### config.mk
export PLATFORM = asap7
export DESIGN_NAME = vending_ctrl_param_flat
export DESIGN_NICKNAME = d
export VERILOG_FILES = /design/src/rtl/vending_pkg.sv /design/src/rtl/vending_ctrl_param_if.sv /design/src/rtl/vend_hold_timer.sv /design/src/rtl/vending_ctrl_param.sv /design/src/flat_wrapper.sv
export SDC_FILE = /design/constraint.sdc
export NUM_CORES = 1
export LEC_CHECK = 0
export BUFFER_PORTS_ARGS = -buffer_cell BUFx2_ASAP7_75t_R
export CAP_MARGIN = 20
export CORE_ASPECT_RATIO = 0.75
export CORE_MARGIN = 1.2
export CORE_UTILIZATION = 60
export CORNER = TC
export DETAILED_ROUTE_END_ITERATION = 10
export HOLD_SLACK_MARGIN = 2.0
export PLACE_DENSITY = 0.86
export SLEW_MARGIN = 20
export SYNTH_ARGS = -nofsm -noshare
export SYNTH_HDL_FRONTEND = slang
export SYNTH_HIERARCHICAL = 1
export SYNTH_MINIMUM_KEEP_SIZE = 0
export SYNTH_SLANG_ARGS = --single-unit
### constraint.sdc
# times in ps, capacitances in fF
create_clock -name clock -period 950 [get_ports clock]
set_input_delay 142.5 -clock clock [delete_from_list [all_inputs] [get_ports clock]]
set_output_delay 142.5 -clock clock [all_outputs]
set_load 2 [all_outputs]
### src/rtl/vending_pkg.sv
// Shared types and elaboration helpers for the parametrised vending controller.
// Also consumed by the VEND_CANCEL_EN refund build; nothing here depends on it.
package vending_pkg;

    typedef enum logic [1:0] {
        IDLE     = 2'd0,
        COLLECT  = 2'd1,
        DISPENSE = 2'd2,
        REFUND   = 2'd3
    } vend_state_e;

    localparam int VEND_CW     = 8;
    localparam int TBL_MAX_W   = 1024;
    localparam int SLICE_MAX_W = 32;
    localparam int SEL_MAX_W   = 64;

    // Tables are zero-extended to TBL_MAX_W by the caller so one function serves every size.
    function automatic logic [SLICE_MAX_W-1:0] tbl_slice(input logic [TBL_MAX_W-1:0] tbl,
                                                         input int unsigned idx,
                                                         input int unsigned w);
        logic [TBL_MAX_W-1:0] sh;
        sh = tbl >> (idx * w);
        tbl_slice = '0;
        for (int b = 0; b < SLICE_MAX_W; b++)
            if (b < int'(w)) tbl_slice[b] = sh[b];
    endfunction

    function automatic logic [5:0] oh2idx(input logic [SEL_MAX_W-1:0] oh);
        oh2idx = '0;
        for (int i = SEL_MAX_W-1; i >= 0; i--)
            if (oh[i]) oh2idx = 6'(i);
    endfunction

endpackage

### src/rtl/vending_ctrl_param_if.sv
// User-facing bundle of the vending controller: buttons in, dispense/change/status out.
// cancel only has an effect when the block is built with VEND_CANCEL_EN.
interface vending_ctrl_param_if
    import vending_pkg::*;
#(
    parameter int N_PROD = 4,
    parameter int N_COIN = 3,
    parameter int CW     = VEND_CW
);
    logic [N_PROD-1:0] sel;
    logic [N_COIN-1:0] coin;
    logic              cancel;
    logic [N_PROD-1:0] dispense;
    logic [CW-1:0]     change;
    logic              change_valid;
    logic              busy;
    logic [CW-1:0]     credit;

    modport master (
        output sel, coin, cancel,
        input  dispense, change, change_valid, busy, credit
    );

    modport slave (
        input  sel, coin, cancel,
        output dispense, change, change_valid, busy, credit
    );
endinterface

### src/rtl/vend_hold_timer.sv
// Down-counter shared by the dispense and refund holds: start loads HOLD_CYC,
// done flags the last held cycle. The counter parks at zero and never wraps.
module vend_hold_timer #(
    parameter int HOLD_CYC = 10
) (
    input  logic clock,
    input  logic reset,
    input  logic start,
    output logic done
);
    localparam int CNT_W = $clog2(HOLD_CYC + 1);

    logic [CNT_W-1:0] cnt;

    always_ff @(posedge clock) begin
        if (!reset)
            cnt <= '0;
        else if (start)
            cnt <= CNT_W'(HOLD_CYC);
        else if (cnt != '0)
            cnt <= cnt - CNT_W'(1);
    end

    assign done = (cnt == CNT_W'(1));

endmodule

### src/rtl/vending_ctrl_param.sv
// Parametrised vending controller: product select, coin credit, dispense/change hold.
// Define VEND_CANCEL_EN to add the cancel/refund path (REFUND state).
module vending_ctrl_param
    import vending_pkg::*;
#(
    parameter int                   N_PROD    = 4,
    parameter int                   N_COIN    = 3,
    parameter int                   CW        = VEND_CW,
    parameter logic [N_PROD*CW-1:0] PRICES    = {8'd4, 8'd3, 8'd2, 8'd1},
    parameter logic [N_COIN*CW-1:0] COIN_VALS = {8'd5, 8'd2, 8'd1},
    parameter int                   HOLD_CYC  = 10
) (
    input logic                clock,
    input logic                reset,
    vending_ctrl_param_if.slave bus
);
    localparam int IDX_W  = (N_PROD > 1) ? $clog2(N_PROD) : 1;
    localparam int CIDX_W = (N_COIN > 1) ? $clog2(N_COIN) : 1;

    localparam logic [1:0] S_IDLE     = 2'(IDLE);
    localparam logic [1:0] S_COLLECT  = 2'(COLLECT);
    localparam logic [1:0] S_DISPENSE = 2'(DISPENSE);
    localparam logic [1:0] S_REFUND   = 2'(REFUND);

    logic [CW-1:0]     price_tbl [N_PROD];
    logic [CW-1:0]     coin_tbl  [N_COIN];

    logic [1:0]        state;
    logic [IDX_W-1:0]  idx;
    logic [CW-1:0]     credit;
    logic [CW-1:0]     change;
    logic              change_valid;
    logic [N_PROD-1:0] dispense;
    logic [N_COIN-1:0] prev_coin;

    logic [N_COIN-1:0] rise;
    logic              rise_any;
    logic [CIDX_W-1:0] rise_idx;
    logic [CW:0]       credit_sum;
    logic [CW-1:0]     credit_sat;
    logic              sel_onehot;
    logic              paid;
    logic              hold_start;
    logic              hold_done;

    for (genvar i = 0; i < N_PROD; i++) begin : g_price
        assign price_tbl[i] = CW'(tbl_slice(TBL_MAX_W'(PRICES), i, CW));
    end

    for (genvar i = 0; i < N_COIN; i++) begin : g_coin
        assign coin_tbl[i] = CW'(tbl_slice(TBL_MAX_W'(COIN_VALS), i, CW));
    end

    // Lowest-index rising coin wins; simultaneous higher-index rises are dropped.
    always_comb begin
        rise     = bus.coin & ~prev_coin;
        rise_any = |rise;
        rise_idx = '0;
        for (int i = N_COIN-1; i >= 0; i--)
            if (rise[i]) rise_idx = CIDX_W'(i);
        credit_sum = {1'b0, credit} + {1'b0, coin_tbl[rise_idx]};
        credit_sat = credit_sum[CW] ? '1 : credit_sum[CW-1:0];
        sel_onehot = (bus.sel != '0) && ((bus.sel & (bus.sel - N_PROD'(1))) == '0);
        paid       = (credit >= price_tbl[idx]);
    end

    always_comb begin
        hold_start = 1'b0;
        if (state == S_COLLECT) begin
`ifdef VEND_CANCEL_EN
            hold_start = bus.cancel | paid;
`else
            hold_start = paid;
`endif
        end
    end

`ifndef VEND_CANCEL_EN
    logic unused_cancel;
    assign unused_cancel = bus.cancel;
`endif

    vend_hold_timer #(
        .HOLD_CYC (HOLD_CYC)
    ) u_hold (
        .clock (clock),
        .reset (reset),
        .start (hold_start),
        .done  (hold_done)
    );

    // prev_coin loads even under reset so a button held through reset is not seen as a press.
    always_ff @(posedge clock) begin
        prev_coin <= bus.coin;
        if (!reset) begin
            state        <= S_IDLE;
            idx          <= '0;
            credit       <= '0;
            change       <= '0;
            change_valid <= 1'b0;
            dispense     <= '0;
        end else begin
            case (state)
                S_IDLE: begin
                    if (sel_onehot) begin
                        idx   <= IDX_W'(oh2idx(SEL_MAX_W'(bus.sel)));
                        state <= S_COLLECT;
                    end
                end
                S_COLLECT: begin
`ifdef VEND_CANCEL_EN
                    if (bus.cancel) begin
                        state        <= S_REFUND;
                        change       <= credit;
                        change_valid <= 1'b1;
                    end else
`endif
                    if (paid) begin
                        state        <= S_DISPENSE;
                        change       <= credit - price_tbl[idx];
                        change_valid <= 1'b1;
                        dispense     <= N_PROD'(1) << idx;
                    end else if (rise_any) begin
                        credit <= credit_sat;
                    end
                end
`ifdef VEND_CANCEL_EN
                S_DISPENSE, S_REFUND: begin
`else
                S_DISPENSE: begin
`endif
                    if (hold_done) begin
                        state        <= S_IDLE;
                        credit       <= '0;
                        change       <= '0;
                        change_valid <= 1'b0;
                        dispense     <= '0;
                    end
                end
                default: state <= S_IDLE;
            endcase
        end
    end

    assign bus.dispense     = dispense;
    assign bus.change       = change;
    assign bus.change_valid = change_valid;
    assign bus.busy         = (state != S_IDLE);
    assign bus.credit       = credit;

endmodule
### src/flat_wrapper.sv
// flat-port wrapper written by rule: the top's interface ports become plain ports
module vending_ctrl_param_flat import vending_pkg::*;
#(
    parameter int                   N_PROD    = 4,
    parameter int                   N_COIN    = 3,
    parameter int                   CW        = VEND_CW,
    parameter logic [N_PROD*CW-1:0] PRICES    = {8'd4, 8'd3, 8'd2, 8'd1},
    parameter logic [N_COIN*CW-1:0] COIN_VALS = {8'd5, 8'd2, 8'd1},
    parameter int                   HOLD_CYC  = 10
)
  (clock, reset, bus_sel, bus_coin, bus_cancel, bus_dispense, bus_change, bus_change_valid, bus_busy, bus_credit);
  vending_ctrl_param_if #(.N_PROD(N_PROD), .N_COIN(N_COIN), .CW(CW)) bus_i ();
  input logic clock;
  input logic reset;
  input wire logic [$bits(bus_i.sel)-1:0] bus_sel;
  input wire logic [$bits(bus_i.coin)-1:0] bus_coin;
  input wire logic [$bits(bus_i.cancel)-1:0] bus_cancel;
  output wire logic [$bits(bus_i.dispense)-1:0] bus_dispense;
  output wire logic [$bits(bus_i.change)-1:0] bus_change;
  output wire logic [$bits(bus_i.change_valid)-1:0] bus_change_valid;
  output wire logic [$bits(bus_i.busy)-1:0] bus_busy;
  output wire logic [$bits(bus_i.credit)-1:0] bus_credit;
  assign bus_i.sel = bus_sel;
  assign bus_i.coin = bus_coin;
  assign bus_i.cancel = bus_cancel;
  assign bus_dispense = bus_i.dispense;
  assign bus_change = bus_i.change;
  assign bus_change_valid = bus_i.change_valid;
  assign bus_busy = bus_i.busy;
  assign bus_credit = bus_i.credit;
  vending_ctrl_param #(.N_PROD(N_PROD), .N_COIN(N_COIN), .CW(CW), .PRICES(PRICES), .COIN_VALS(COIN_VALS), .HOLD_CYC(HOLD_CYC)) u_core (.clock(clock), .reset(reset), .bus(bus_i));
endmodule
Word level (Yosys, flattened, before mapping)
Index checks and enable logic that the tools add are counted.
{"block": "classes", "addsub": 4, "magnitude_cmp": 3, "n_eq_ne": 8, "n_shift": 1, "mux": 33, "bitwise": 6, "reduce_logical": 14}
{"operator": "$mux W8", "n": 9}
{"operator": "$bmux W8 S2", "n": 2}
{"operator": "$pmux W8 S2", "n": 2}
{"operator": "$mux W2", "n": 10}
{"operator": "$mux W4", "n": 4}
{"operator": "$add A8 B8 Y9", "n": 1}
{"operator": "$ge A8 B8 Y1", "n": 1}
{"operator": "$ne A2 B1 Y1 const B", "n": 4}
{"operator": "$pmux W4 S2", "n": 1}
{"operator": "$reduce_bool A4 Y1", "n": 2}
{"operator": "$sub A4 B1 Y4 const B", "n": 2}
{"operator": "$sub A8 B8 Y8", "n": 1}
{"operator": "$ge A3 B3 Y1 const B", "n": 2}
{"operator": "$not A2 Y3", "n": 2}
{"operator": "$pmux W2 S3", "n": 1}
{"operator": "$reduce_and A3 Y1", "n": 2}
{"operator": "$reduce_bool A2 Y1", "n": 3}
{"operator": "$and A4 B4 Y4", "n": 1}
{"operator": "$eq A4 B1 Y1 const B", "n": 1}
{"operator": "$logic_not A4 Y1", "n": 1}
{"operator": "$reduce_and A4 Y1", "n": 1}
{"operator": "$shl A1 B2 Y4 const A", "n": 1}
{"operator": "$and A3 B3 Y3", "n": 1}
{"operator": "$mux W1", "n": 3}
{"operator": "other kinds (11)", "n": 11}
{"block": "totals", "reg_bits": 32, "inputBits": 10, "out_inout_bits": 22, "elab_cells": 78}

Depth between registers and ports, before layout
Gate-level depths: netlist (run 1).
{"block": "logic_depth", "depth_word": 14, "ltp_mapped": 11, "depth_no_buf": 9}

By module
The synthesis (run 1) kept the hierarchy.
{"module": "vending_ctrl_param", "instances": 1, "cells_per_inst": 173, "area_per_inst_um2": 22.643, "seq_area_each_um2": 8.165}
{"module": "vend_hold_timer", "instances": 1, "cells_per_inst": 21, "area_per_inst_um2": 2.654, "seq_area_each_um2": 1.166}

Worst setup path before layout (run 1)
Ideal clock, no wire load.
{"block": "synth_timing", "path_kind": "reg-to-reg", "from": "register u_core.idx[0]", "to": "register u_core.u_hold.cnt[3]", "setup_ps": 6.8, "t_arrival_ps": 393.2, "required_ps": 943.2, "setup_slack_ps": 550.0, "stages_incl_launch_ff": 12, "n_path_buf": 2, "synth_period_minus_slack_ps": 400.0, "cell_sequence": "DFFHQNx1 > BUFx2 > XNOR2x2 > FAx1 > FAx1 > INVx1 > AND5x1 > OR3x1 > BUFx6f > INVx1 > OR4x1 > OA211x2"}
{"block": "synth_via", "elab_chain_len": 7, "elab_cells_between_ends": 8, "classes_between": "order compare: 1; mux: 5; bitwise: 1; reduce/logical: 1"}
{"element": "start: declaration", "line_no": "vending_ctrl_param.sv:29", "source": "logic [IDX_W-1:0] idx;"}
{"element": "start signal: assignment", "line_no": "vending_ctrl_param.sv:106", "source": "idx <= IDX_W'(oh2idx(SEL_MAX_W'(bus.sel)));"}
{"element": "$not A2 Y3 (not written as such) *", "line_no": "vending_ctrl_param.sv:64", "source": "paid = (credit >= price_tbl[idx]);"}
{"element": "$bmux W8 S2 *", "line_no": "vending_ctrl_param.sv:64"}
{"element": "$mux W8 (not written as such) * (2 in series)", "line_no": "vending_ctrl_param.sv:64"}
{"element": "$ge A8 B8 Y1 *", "line_no": "vending_ctrl_param.sv:64"}
{"element": "$mux W1 *", "line_no": "vending_ctrl_param.sv:69", "source": "if (state == S_COLLECT) begin"}
{"element": "via u_core.hold_start", "line_no": "vending_ctrl_param.sv:43", "source": "logic hold_start;"}
{"element": "$mux W4 or $reduce_bool A2 Y1 (tied branches)"}
{"element": "end signal: assignment", "line_no": "vend_hold_timer.sv:19", "source": "cnt <= CNT_W'(HOLD_CYC);"}
{"element": "end signal: assignment", "line_no": "vend_hold_timer.sv:21", "source": "cnt <= cnt - CNT_W'(1);"}
{"element": "end: declaration", "line_no": "vend_hold_timer.sv:13", "source": "logic [CNT_W-1:0] cnt;"}
The timed path passes the listed nets; every way through them passes the cells marked *. The select of a mux whose other input is x is not followed.
A chain may end at the register's enable or synchronous reset.

Worst setup path after layout (run 1)
Same ends and word-level chain as after synthesis.

==> out/results.ini, run 1 <==
[status]
status=completed

[cts]
path_clk_slew_ps=29
ctsHtreeMaxLevel=2
post_cts.resized_instances=0
clock-sinks=32
cts_hold_buffers=0
num_cts_buffers=5
clockBufferDepth=2
cts.root.buffer_cell=BUFx2
cts_tree=built
clk-insertion-delay-late_ps=50
post_cts.repair.setup_buffers=0

[setup_path]
r2r_slack_ps=477
crit_path_max_fanout=10
slowest_stage_delay_cp_ps=83
timing.critical_path.arrival_ps=520
worstSetupEndpointType=flop
worstSetupStartpoint=u_core/idx[0]
crit_slowest_cell=DFFHQNx1
path_cells=XNOR2x2 > FAx1 > FAx1 > INVx1 > AND5x1 > OR3x1 > INVx1 > OR4x1 > OA211x2
worst_ep_required_time_ps=997
setup.worst_path.start_class=flop
r2r_start=u_core/idx[0]
critical_path_class=flop to flop
r2r_cells=9

[timing]
final_min_period_over_clock_period_pct=49.8
fmaxAchievable_ghz=2.11
timing.slew.headroom_pct=63.1
final.hold.worst_slack_ps=67.7
setup-tns-final_ps=0
report.final.hold_viol_count=0
finalWorstPathRequiredPeriod_ps=473
fin_skew_ps=3.66
worst_slew_pin_slew_ps=118
rsz0062_at_grt=false
slew_violations=0
setup_viol_count_final=0

[drt]
drtPass1Iterations=3
number_of_design_rule_violations_left_after_detail_routing=0
detailedRoute.firstIterationViolations=20
dr_total_vias=1740
routed_wl_microns=408
drtAntennaViolNets=0
vias_per_cell=6.59
average_wire_per_standard_cell_microns=1.55

[die]
num_rows=20
floorplan.die.height_microns=8.02
initial_core_util_pct=62.9
io_pins=32
core_sq_um=40.2
fp.dieW_microns=9.90
die_area_sq_um=79.4

[final_layout]
layout.cells.most_common_list=37 x BUFx2, 33 x INVx1, 32 x DFFHQNx1
area_growth_syn_to_layout_pct=12.0
fillers=227
layout.cells.most_common=BUFx2
finalInstanceArea_sq_um=28.3
antenna_cells=0
multi_input_comb_area_sq_um=13.2
num-nets-final=236
drive_gt1_share_pct=42.4
seq_area_sq_um=9.33

[min_path]
holdPathStages=1
worstHoldStart=u_core/bus.credit[7]
hp-class=flop to flop

[yosys]
postSynthAreaPerCell_sq_um=0.130
unique_cell_type_count_in_the_yosys_netlist=36
synthesis.yosys.warnings=34
synth_largest_area_cell=DFFHQNx1
post_synth_main_area_contributors=DFFHQNx1 37%, OA21x2 6.1%, INVx1 5.7%, AND2x4 4.0%, OAI22x1 4.0%
synth.cell_area_sq_um=25.3
synthesis.nets=207
seq_area_frac_synth_pct=36.9
synth.ff_latch_count=32
synth.top_cell.area_share_pct=36.9
postSynthCellCount=194

[placement]
gp_routability_congestion=0.535
portBuffers=30
placedInstanceArea_sq_um=27.7
dp_hpwl_microns=313

[run]
max_cap_violations=0

[global_route]
grt_start_max_net_pins=26
grt_pass1_wl_microns=701
grt_use_total_pct=6.72
grt.overflow.total=0
first_global_vias=1656

[power]
fin_total_pwr_mw=0.0924
static-leakage-power_nw=27.9
power_density_mw_per_mm2=3260
power.ir.vdd_worst_mv=0.928

through the flow:
step | utilization [%] | setup slack, ps | std cells
2_1_floorplan | - | 550 | 194
3_3_place_gp | 68.9 | 489 | 256
3_5_place_dp | 68.9 | 485 | 256
4_1_cts | 70.4 | 480 | 264
5_1_grt | 70.4 | 452 | 264
6_report | 70.4 | 477 | 264
cells by family (layout without fill, tap and decap cells):
logic type / Yosys count / in the layout / share of synthesized area [%]
adders and majority gates: 3 / 3 / 2.42
xor gates and xnor gates: 7 / 7 / 4.44
AOI/OAI and AO/OA: 44 / 44 / 20.5
buffers and inverters: 47 / 77 / 11.1
and+or+nand+nor: 61 / 61 / 24.7
DFF: 32 / 32 / 36.9
Yosys cell counts (all sizes together):
library cell,count
AND5,1
XOR2,1
AND2,11
AND3,10
AO31,1
AO222,1
INV,39
OAI21,3
AND4,7
OR4,4
OA211,8
NAND2,8
FA,3
OAI22,7
OA21,15
BUF,8
DFFHQN,32
OR3,6
AOI21,3
NAND3,1
AO221,1
NOR2,11
AO21,5
XNOR2,6
OR2,1
OR5,1
registers in the layout, indices dropped and copies added (netlist names):
| name | flops |
|---|---|
| u_core/bus.change | 8 |
| u_core/u_hold/cnt | 4 |
| u_core/state | 2 |
| u_core/bus.credit | 8 |
| u_core/prev_coin | 3 |
| u_core/bus.change_valid | 1 |
| u_core/bus.dispense | 4 |
| u_core/idx | 2 |
worst max-delay path: cells and delay by family, from the launching register on:
family / cells / cell delay (ps)
AOI/OAI and AO/OA: 1 / 37
buffers and inverters: 2 / 65
xor gates and xnor gates: 1 / 48
and+or+nand+nor: 3 / 162
DFF: 1 / 83
adders and majority gates: 2 / 74
worst paths after layout:
path	end
worst max-delay path	u_core/u_hold/cnt[3]
worst min-delay path	u_core/bus.credit[7]
worst max register to register	u_core/u_hold/cnt[3]
worst min register to register	u_core/bus.credit[7]
report_power, final:
group          switching [mW]  leakage, nW  total, mW  internal (mW)
registers             0.00286         7.07     0.0457         0.0428
clock network          0.0130        0.614     0.0223        0.00931
logic                  0.0121         20.3     0.0244         0.0124
total                  0.0280         27.9     0.0924         0.0645
per-layer routing:
layer	vias up	GRT usage, %	routed length, microns
M4	24	2.58	28
M1	696	-	-
M7	-	0	0
M2	926	15.6	179
M5	0	3.24	22
M6	0	0	0
M3	94	11.7	178
layout make-up:
| class | count | area share (%) |
|---|---|---|
| Multi-Input combinational cell | 115 | 46.4 |
| Sequential cell | 32 | 32.9 |
| Timing Repair Buffer | 30 | 7.72 |
| Inverter | 39 | 6.64 |
| Tap cell | 40 | 4.12 |
| Clock buffer | 8 | 2.21 |
(Power assumes the default switching activity.)
==> run 2, diff against run 1 <==
--- a/config.mk
+++ b/config.mk
@@ -5,15 +5,16 @@
 export SDC_FILE = /design/constraint.sdc
 export NUM_CORES = 1
 export LEC_CHECK = 0
+export ABC_AREA = 1
 export BUFFER_PORTS_ARGS = -buffer_cell BUFx2_ASAP7_75t_R
 export CAP_MARGIN = 20
 export CORE_ASPECT_RATIO = 0.75
 export CORE_MARGIN = 1.2
-export CORE_UTILIZATION = 60
+export CORE_UTILIZATION = 57
 export CORNER = TC
 export DETAILED_ROUTE_END_ITERATION = 10
 export HOLD_SLACK_MARGIN = 2.0
-export PLACE_DENSITY = 0.86
+export PLACE_DENSITY = 0.82
 export SLEW_MARGIN = 20
 export SYNTH_ARGS = -nofsm -noshare
 export SYNTH_HDL_FRONTEND = slang
==> constraint.sdc (replaced) <==
# times in ps, capacitances in fF
create_clock -name clock -period 490 [get_ports clock]
set_input_delay 73.5 -clock clock [delete_from_list [all_inputs] [get_ports clock]]
set_output_delay 73.5 -clock clock [all_outputs]
set_load 2 [all_outputs]
==> run 2 against run 1 <==
Effect of this change: final cell count is 8.7% higher; non-clock buffer count is 2 higher; routed wire length fell by 7.4%; sequential cell count did not move; critical path depth stayed put; maximum frequency rose by 16%; clock skew increased by 0.42 ps; global-route usage fell by 0.56 points; clock power up 90%; combinational power grew to 3.2 times the previous value; highest routed layer unchanged.
==> out/results.ini, run 2 <==
[cts]
cts_hold_buffers=0
cts.root.buffer_cell=BUFx2
clk-insertion-delay-late_ps=50
clock-sinks=32
clockBufferDepth=2
post_cts.repair.setup_buffers=0
cts_tree=built
path_clk_slew_ps=29
post_cts.resized_instances=0
ctsHtreeMaxLevel=2
num_cts_buffers=5

[drt]
detailedRoute.firstIterationViolations=12
route.m4.wl_microns=37
number_of_design_rule_violations_left_after_detail_routing=0
drtPass1Iterations=2
average_wire_per_standard_cell_microns=1.32
wl_m2_microns=159
drtAntennaViolNets=0
wl_m3_microns=168
dr_total_vias=1646
routed_wl_microns=378
vias_per_cell=5.74

[yosys]
synth_most_common_cell=INVx1
seq_area_frac_synth_pct=35.5
synth_commonest_cells=36 x INVx1, 32 x DFFHQNx1, 31 x NAND2x1, 27 x AOI21x1
async_reset_ff_share_pct=0
synthesis.nets=224
synth_largest_area_cell=DFFHQNx1
synth.ff_latch_count=32
post_synth_main_area_contributors=DFFHQNx1 36%, AOI21x1 12%, NAND2x1 10%, INVx1 6.0%, OAI21x1 5.8%
synth.top_cell.area_share_pct=35.5
postSynthAreaPerCell_sq_um=0.125
synth_flop_cell=DFFHQNx1
postSynthCellCount=211
unique_cell_type_count_in_the_yosys_netlist=26
synth.cell_area_sq_um=26.3
synthesis.yosys.warnings=34

[setup_path]
worst_ep_required_time_ps=524
crit_path_max_fanout=12
r2r_cells=9
setup.worst_path.start_class=flop
worstSetupEndpointType=flop
r2r_slack_ps=80
timing.critical_path.arrival_ps=444
r2r_start=u_core/idx[0]
reg2reg_to=u_core/bus.change[1]
critical_path_class=flop to flop

[die]
floorplan.die.height_microns=8.28
num_rows=21
io_pins=32
fp.dieW_microns=10.2
initial_core_util_pct=59.6
die_area_sq_um=84.8
core_sq_um=44.1

[timing]
rsz0062_at_grt=false
timing.slew.headroom_pct=39.4
setup-tns-final_ps=0
finalWorstPathRequiredPeriod_ps=410
report.final.hold_viol_count=0
setup_viol_count_final=0
slew_violations=0
fin_skew_ps=4.07
worst_slew_pin_slew_ps=194
final_min_period_over_clock_period_pct=83.6
fmaxAchievable_ghz=2.44

[power]
power.combinational.fraction_pct=35.7
switching_share_pct=35.5
share_of_power_burned_in_registers_pct=44.7
p_sw_mw=0.0766
share_clk_of_total_power_pct=19.6
power_report.internal_total_mw=0.139
power.ir.vdd_worst_mv=2.20
static-leakage-power_nw=27.2
power_density_mw_per_mm2=7190

[final_layout]
num-nets-final=258
postLayoutCoreUtil_pct=68.1
top_regs=u_core/bus.change: 8 flops, u_core/bus.credit: 8 flops
area_growth_syn_to_layout_pct=14.2
layout.cells.most_common=INVx1
drive_gt1_share_pct=32.2
multi_input_comb_area_sq_um=14.7
antenna_cells=0
layout.cells.most_common_list=36 x INVx1, 35 x BUFx2, 32 x DFFHQNx1
fillers=252
seq_area_sq_um=9.33

[global_route]
m2_track_utilization_from_global_routing_pct=14.3
globalRoute.busiestLayer=M2
grt_pass1_wl_microns=668
grt_use_total_pct=6.15
global_route.usage.m3_pct=10.9
first_global_vias=1614
globalRoutem4Util_pct=2.82
grt_start_max_net_pins=18
grt.overflow.total=0

[placement]
dp_hpwl_microns=308
gp_routability_congestion=0.515
portBuffers=30

[min_path]
hp-class=input port to flop
holdPathStages=1
hold-path-endpoint=u_core/prev_coin[2]
worstHoldStart=bus_coin[2]

[run]
max_cap_violations=0

[status]
status=completed

## run 2: cell types whose count changed after synthesis, moves of 5 or more
| cell | delta |
|---|---|
| AND2x2 | +5 |
| AND2x4 | -7 |
| AND4x2 | -5 |
| AO21x1 | -5 |
| AOI21x1 | +24 |
| NAND2x1 | +23 |
| NOR2x2 | +5 |
| OA21x2 | -11 |
| OAI21x1 | +10 |
| OAI22x1 | -7 |
## run 2: layer usage
layer / part of all wire, % / vias up
M1: - / 712
M2: 42 / 855
M3: 44 / 64
M4: 9.8 / 15
M5: 2.9 / 0
M6: 0 / 0
M7: 0 / -
## run 2: critical path, cell delays in order, from the launching register on
cell	delay, ps
DFFHQNx1	88
XNOR2x2	43
FAx1	24
FAx1	44
INVx1	24
AND3x2	30
AOI21x1	60
INVx1	31
OR2x2	32
AOI21x1	11
## run 2: how the worst max path moves through the flow
stage                        startpoint                   end  slack [ps]  cells after the start
after floorplan           u_core/idx[0]  u_core/u_hold/cnt[0]         104                     11
after global placement    u_core/idx[0]  u_core/bus.credit[5]          85                      8
after detailed placement  u_core/idx[0]  u_core/bus.credit[7]          81                      8
after CTS                 u_core/idx[0]  u_core/bus.change[1]          79                      9
after global routing      u_core/idx[0]  u_core/bus.change[1]          58                      9
final                     u_core/idx[0]  u_core/bus.change[1]          80                      9
## run 2: power by group through the flow
stage / clock network [mW] / logic [mW] / registers (mW)
after detailed placement: 0 / 0.0774 / 0.100
final: 0.0423 / 0.0771 / 0.0965
after global routing: 0.0453 / 0.0816 / 0.0971
after floorplan: 0 / 0.0687 / 0.0987
after global placement: 0 / 0.0767 / 0.0999
after CTS: 0.0430 / 0.0776 / 0.0966
## run 2: final cells by class
class	instances	share of cell area, %
timing repair buffer	32	7.87
tap	42	4.08
inverter	39	6.03
clock buffer	7	1.99
multi-input combinational	135	48.9
sequential	32	31.1
## run 2: cells by family after synthesis
family | synth area share (%)
xor gates and xnor gates | 4.94
DFF | 35.5
and+or+nand+nor | 27.5
AOI/OAI and AO/OA | 21.1
adders and majority gates | 2.33
buffers and inverters | 8.60
## run 2: through the flow
step	setup WS [ps]	area (sq um)	instances	total power, mW	hold slack, ps
after floorplan	104	26.3	211	0.167	62.9
after global placement	85.1	29.4	280	0.177	68.3
after detailed placement	81.4	29.4	280	0.177	68.7
after CTS	79.1	30.0	287	0.217	20.9
after global routing	57.8	30.0	287	0.224	18.3
final	80.4	30.0	287	0.216	21.6
==> run 3, diff against run 2 <==
--- a/config.mk
+++ b/config.mk
@@ -10,11 +10,11 @@
 export CAP_MARGIN = 20
 export CORE_ASPECT_RATIO = 0.75
 export CORE_MARGIN = 1.2
-export CORE_UTILIZATION = 57
+export CORE_UTILIZATION = 51
 export CORNER = TC
 export DETAILED_ROUTE_END_ITERATION = 10
 export HOLD_SLACK_MARGIN = 2.0
-export PLACE_DENSITY = 0.82
+export PLACE_DENSITY = 0.78
 export SLEW_MARGIN = 20
 export SYNTH_ARGS = -nofsm -noshare
 export SYNTH_HDL_FRONTEND = slang
==> constraint.sdc (replaced) <==
# times in ps, capacitances in fF
create_clock -name clock -period 360 [get_ports clock]
set_input_delay 54 -clock clock [delete_from_list [all_inputs] [get_ports clock]]
set_output_delay 54 -clock clock [all_outputs]
set_load 2 [all_outputs]
==> run 3 against run 2 <==
Effect of this change: combinational power increased by 47%; final cell count grew 3.8%; sequential share of layout area down 1.5 points; clock power rose by 55%; routed wire length increased by 5.0%; cell area is 5.1% higher; largest cell class unchanged.
==> out/results.ini, run 3 (synthesized netlist as in run 2, its figures left out) <==
[status]
status=completed

[drt]
drtPass1Iterations=2
average_wire_per_standard_cell_microns=1.33
number_of_design_rule_violations_left_after_detail_routing=0
vias_per_cell=5.62
dr_total_vias=1676
routed_wl_microns=397
drtAntennaViolNets=0
detailedRoute.firstIterationViolations=24

[die]
initial_core_util_pct=53.9
floorplan.die.height_microns=8.62
io_pins=32
die_area_sq_um=92.1
core_sq_um=48.8
fp.dieW_microns=10.7
num_rows=22

[final_layout]
top_regs=u_core/bus.change: 8 flops, u_core/bus.credit: 8 flops
postLayoutCoreUtil_pct=64.7
fillers=282
area_growth_syn_to_layout_pct=20.0
num-nets-final=266
multi_input_comb_area_sq_um=15.2
layout.cells.most_common_list=39 x BUFx2, 35 x INVx1, 32 x DFFHQNx1
antenna_cells=0
layout.cells.most_common=BUFx2
seq_area_sq_um=9.33
drive_gt1_share_pct=37.8

[setup_path]
worstSetupStartpoint=u_core/idx[0]
timing.critical_path.arrival_ps=378
slowest_stage_delay_cp_ps=72
worstSetupEndpointType=flop
r2r_start=u_core/idx[0]
crit_path_max_fanout=17
path_cells=XNOR2x2 > FAx1 > FAx1 > INVx1 > AND3x4 > NAND2x1 > OAI21x1 > BUFx6f > NAND2x1 > AOI21x1
crit_slowest_cell=DFFHQNx1
reg2reg_to=u_core/bus.change_valid
critical_path_class=flop to flop
worst_ep_required_time_ps=398
r2r_cells=10
setup.worst_path.start_class=flop
r2r_slack_ps=20

[cts]
clock-sinks=32
cts.root.buffer_cell=BUFx2
num_cts_buffers=5
cts_tree=built
ctsHtreeMaxLevel=2
path_clk_slew_ps=33
clk-insertion-delay-late_ps=52
post_cts.repair.setup_buffers=0
clockBufferDepth=2

[power]
power_density_mw_per_mm2=9810
power.ir.vdd_worst_mv=2.92
static-leakage-power_nw=29.6

[timing]
fmaxAchievable_ghz=2.94
setup-tns-final_ps=0
report.final.hold_viol_count=0
fin_skew_ps=5.35
finalWorstPathRequiredPeriod_ps=340
worst_slew_pin_slew_ps=58.1
rsz0062_at_grt=false
setup_viol_count_final=0
slew_violations=0
timing.slew.headroom_pct=81.8
final_min_period_over_clock_period_pct=94.5

[min_path]
worstHoldStart=bus_coin[2]
hp-class=input port to flop
hold-path-endpoint=u_core/prev_coin[2]
holdPathStages=2

[global_route]
globalRoute.busiestLayer=M2
globalRoutem4Util_pct=2.82
grt.overflow.total=0
grt_pass1_wl_microns=694
first_global_vias=1627
m2_track_utilization_from_global_routing_pct=13.4
global_route.usage.m3_pct=10.2
grt_start_max_net_pins=18
grt_use_total_pct=5.87

[placement]
gp_routability_congestion=0.499
dp_hpwl_microns=321
portBuffers=30

[run]
max_cap_violations=0

## run 3: repair_timing
action	CTS	global route
resized for setup	0	0
hold buffers	2	1
endpoints found under the setup margin	0	6
endpoints found under the hold margin	2	1
## run 3: worst max path at each step
stage                               to  slack [ps]  cells past startpoint
2_1_floorplan     u_core/u_hold/cnt[0]         -10                     10
3_3_place_gp   u_core/bus.change_valid          17                     10
3_5_place_dp   u_core/bus.change_valid          18                     10
4_1_cts           u_core/bus.credit[0]          13                     10
5_1_grt           u_core/bus.credit[3]           8                     10
6_report       u_core/bus.change_valid          20                     10
## run 3: metrics by stage
stage	total power, mW	setup WS, ps	std cells	hold WS, ps	area (sq um)
final	0.309	19.8	298	19.0	31.5
after global routing	0.321	8.18	298	15.0	31.5
after CTS	0.311	13.4	297	3.88	31.5
after detailed placement	0.249	17.8	287	60.8	30.6
after global placement	0.248	16.9	287	60.6	30.6
after floorplan	0.232	-9.53	211	43.4	26.9
## run 3: worst max-delay path, delay by kind of cell, from the launching register on
| kind | cells | cell delay, ps |
|---|---|---|
| AOI/OAI and AO/OA | 2 | 29 |
| and+or+nand+nor | 3 | 59 |
| xor gates and xnor gates | 1 | 44 |
| adders and majority gates | 2 | 59 |
| DFF | 1 | 72 |
| buffers and inverters | 2 | 54 |
## run 3: cell type report
class / instances / share of cell area, %
Clock buffer: 7 / 2.03
Clock inverter: 1 / 0.231
Inverter: 39 / 5.78
Multi-Input combinational cell: 135 / 48.2
Sequential cell: 32 / 29.6
Tap cell: 44 / 4.07
Timing Repair Buffer: 40 / 10.1
## run 3: per-layer routing
| layer | share of wire (%) | wire length (microns) | vias to the layer above |
|---|---|---|---|
| M5 | 3.5 | 14 | 0 |
| M4 | 9.3 | 37 | 23 |
| M1 | - | - | 730 |
| M7 | 0 | 0 | - |
| M2 | 41 | 161 | 854 |
| M3 | 46 | 183 | 69 |
| M6 | 0 | 0 | 0 |
## run 3: where the power goes
part / total [mW] / leakage, nW / switching, mW / internal [mW]
Combinational: 0.113 / 21.8 / 0.0655 / 0.0480
Sequential: 0.130 / 7.09 / 0.00854 / 0.122
Clock: 0.0657 / 0.793 / 0.0362 / 0.0295
Total: 0.309 / 29.6 / 0.110 / 0.199
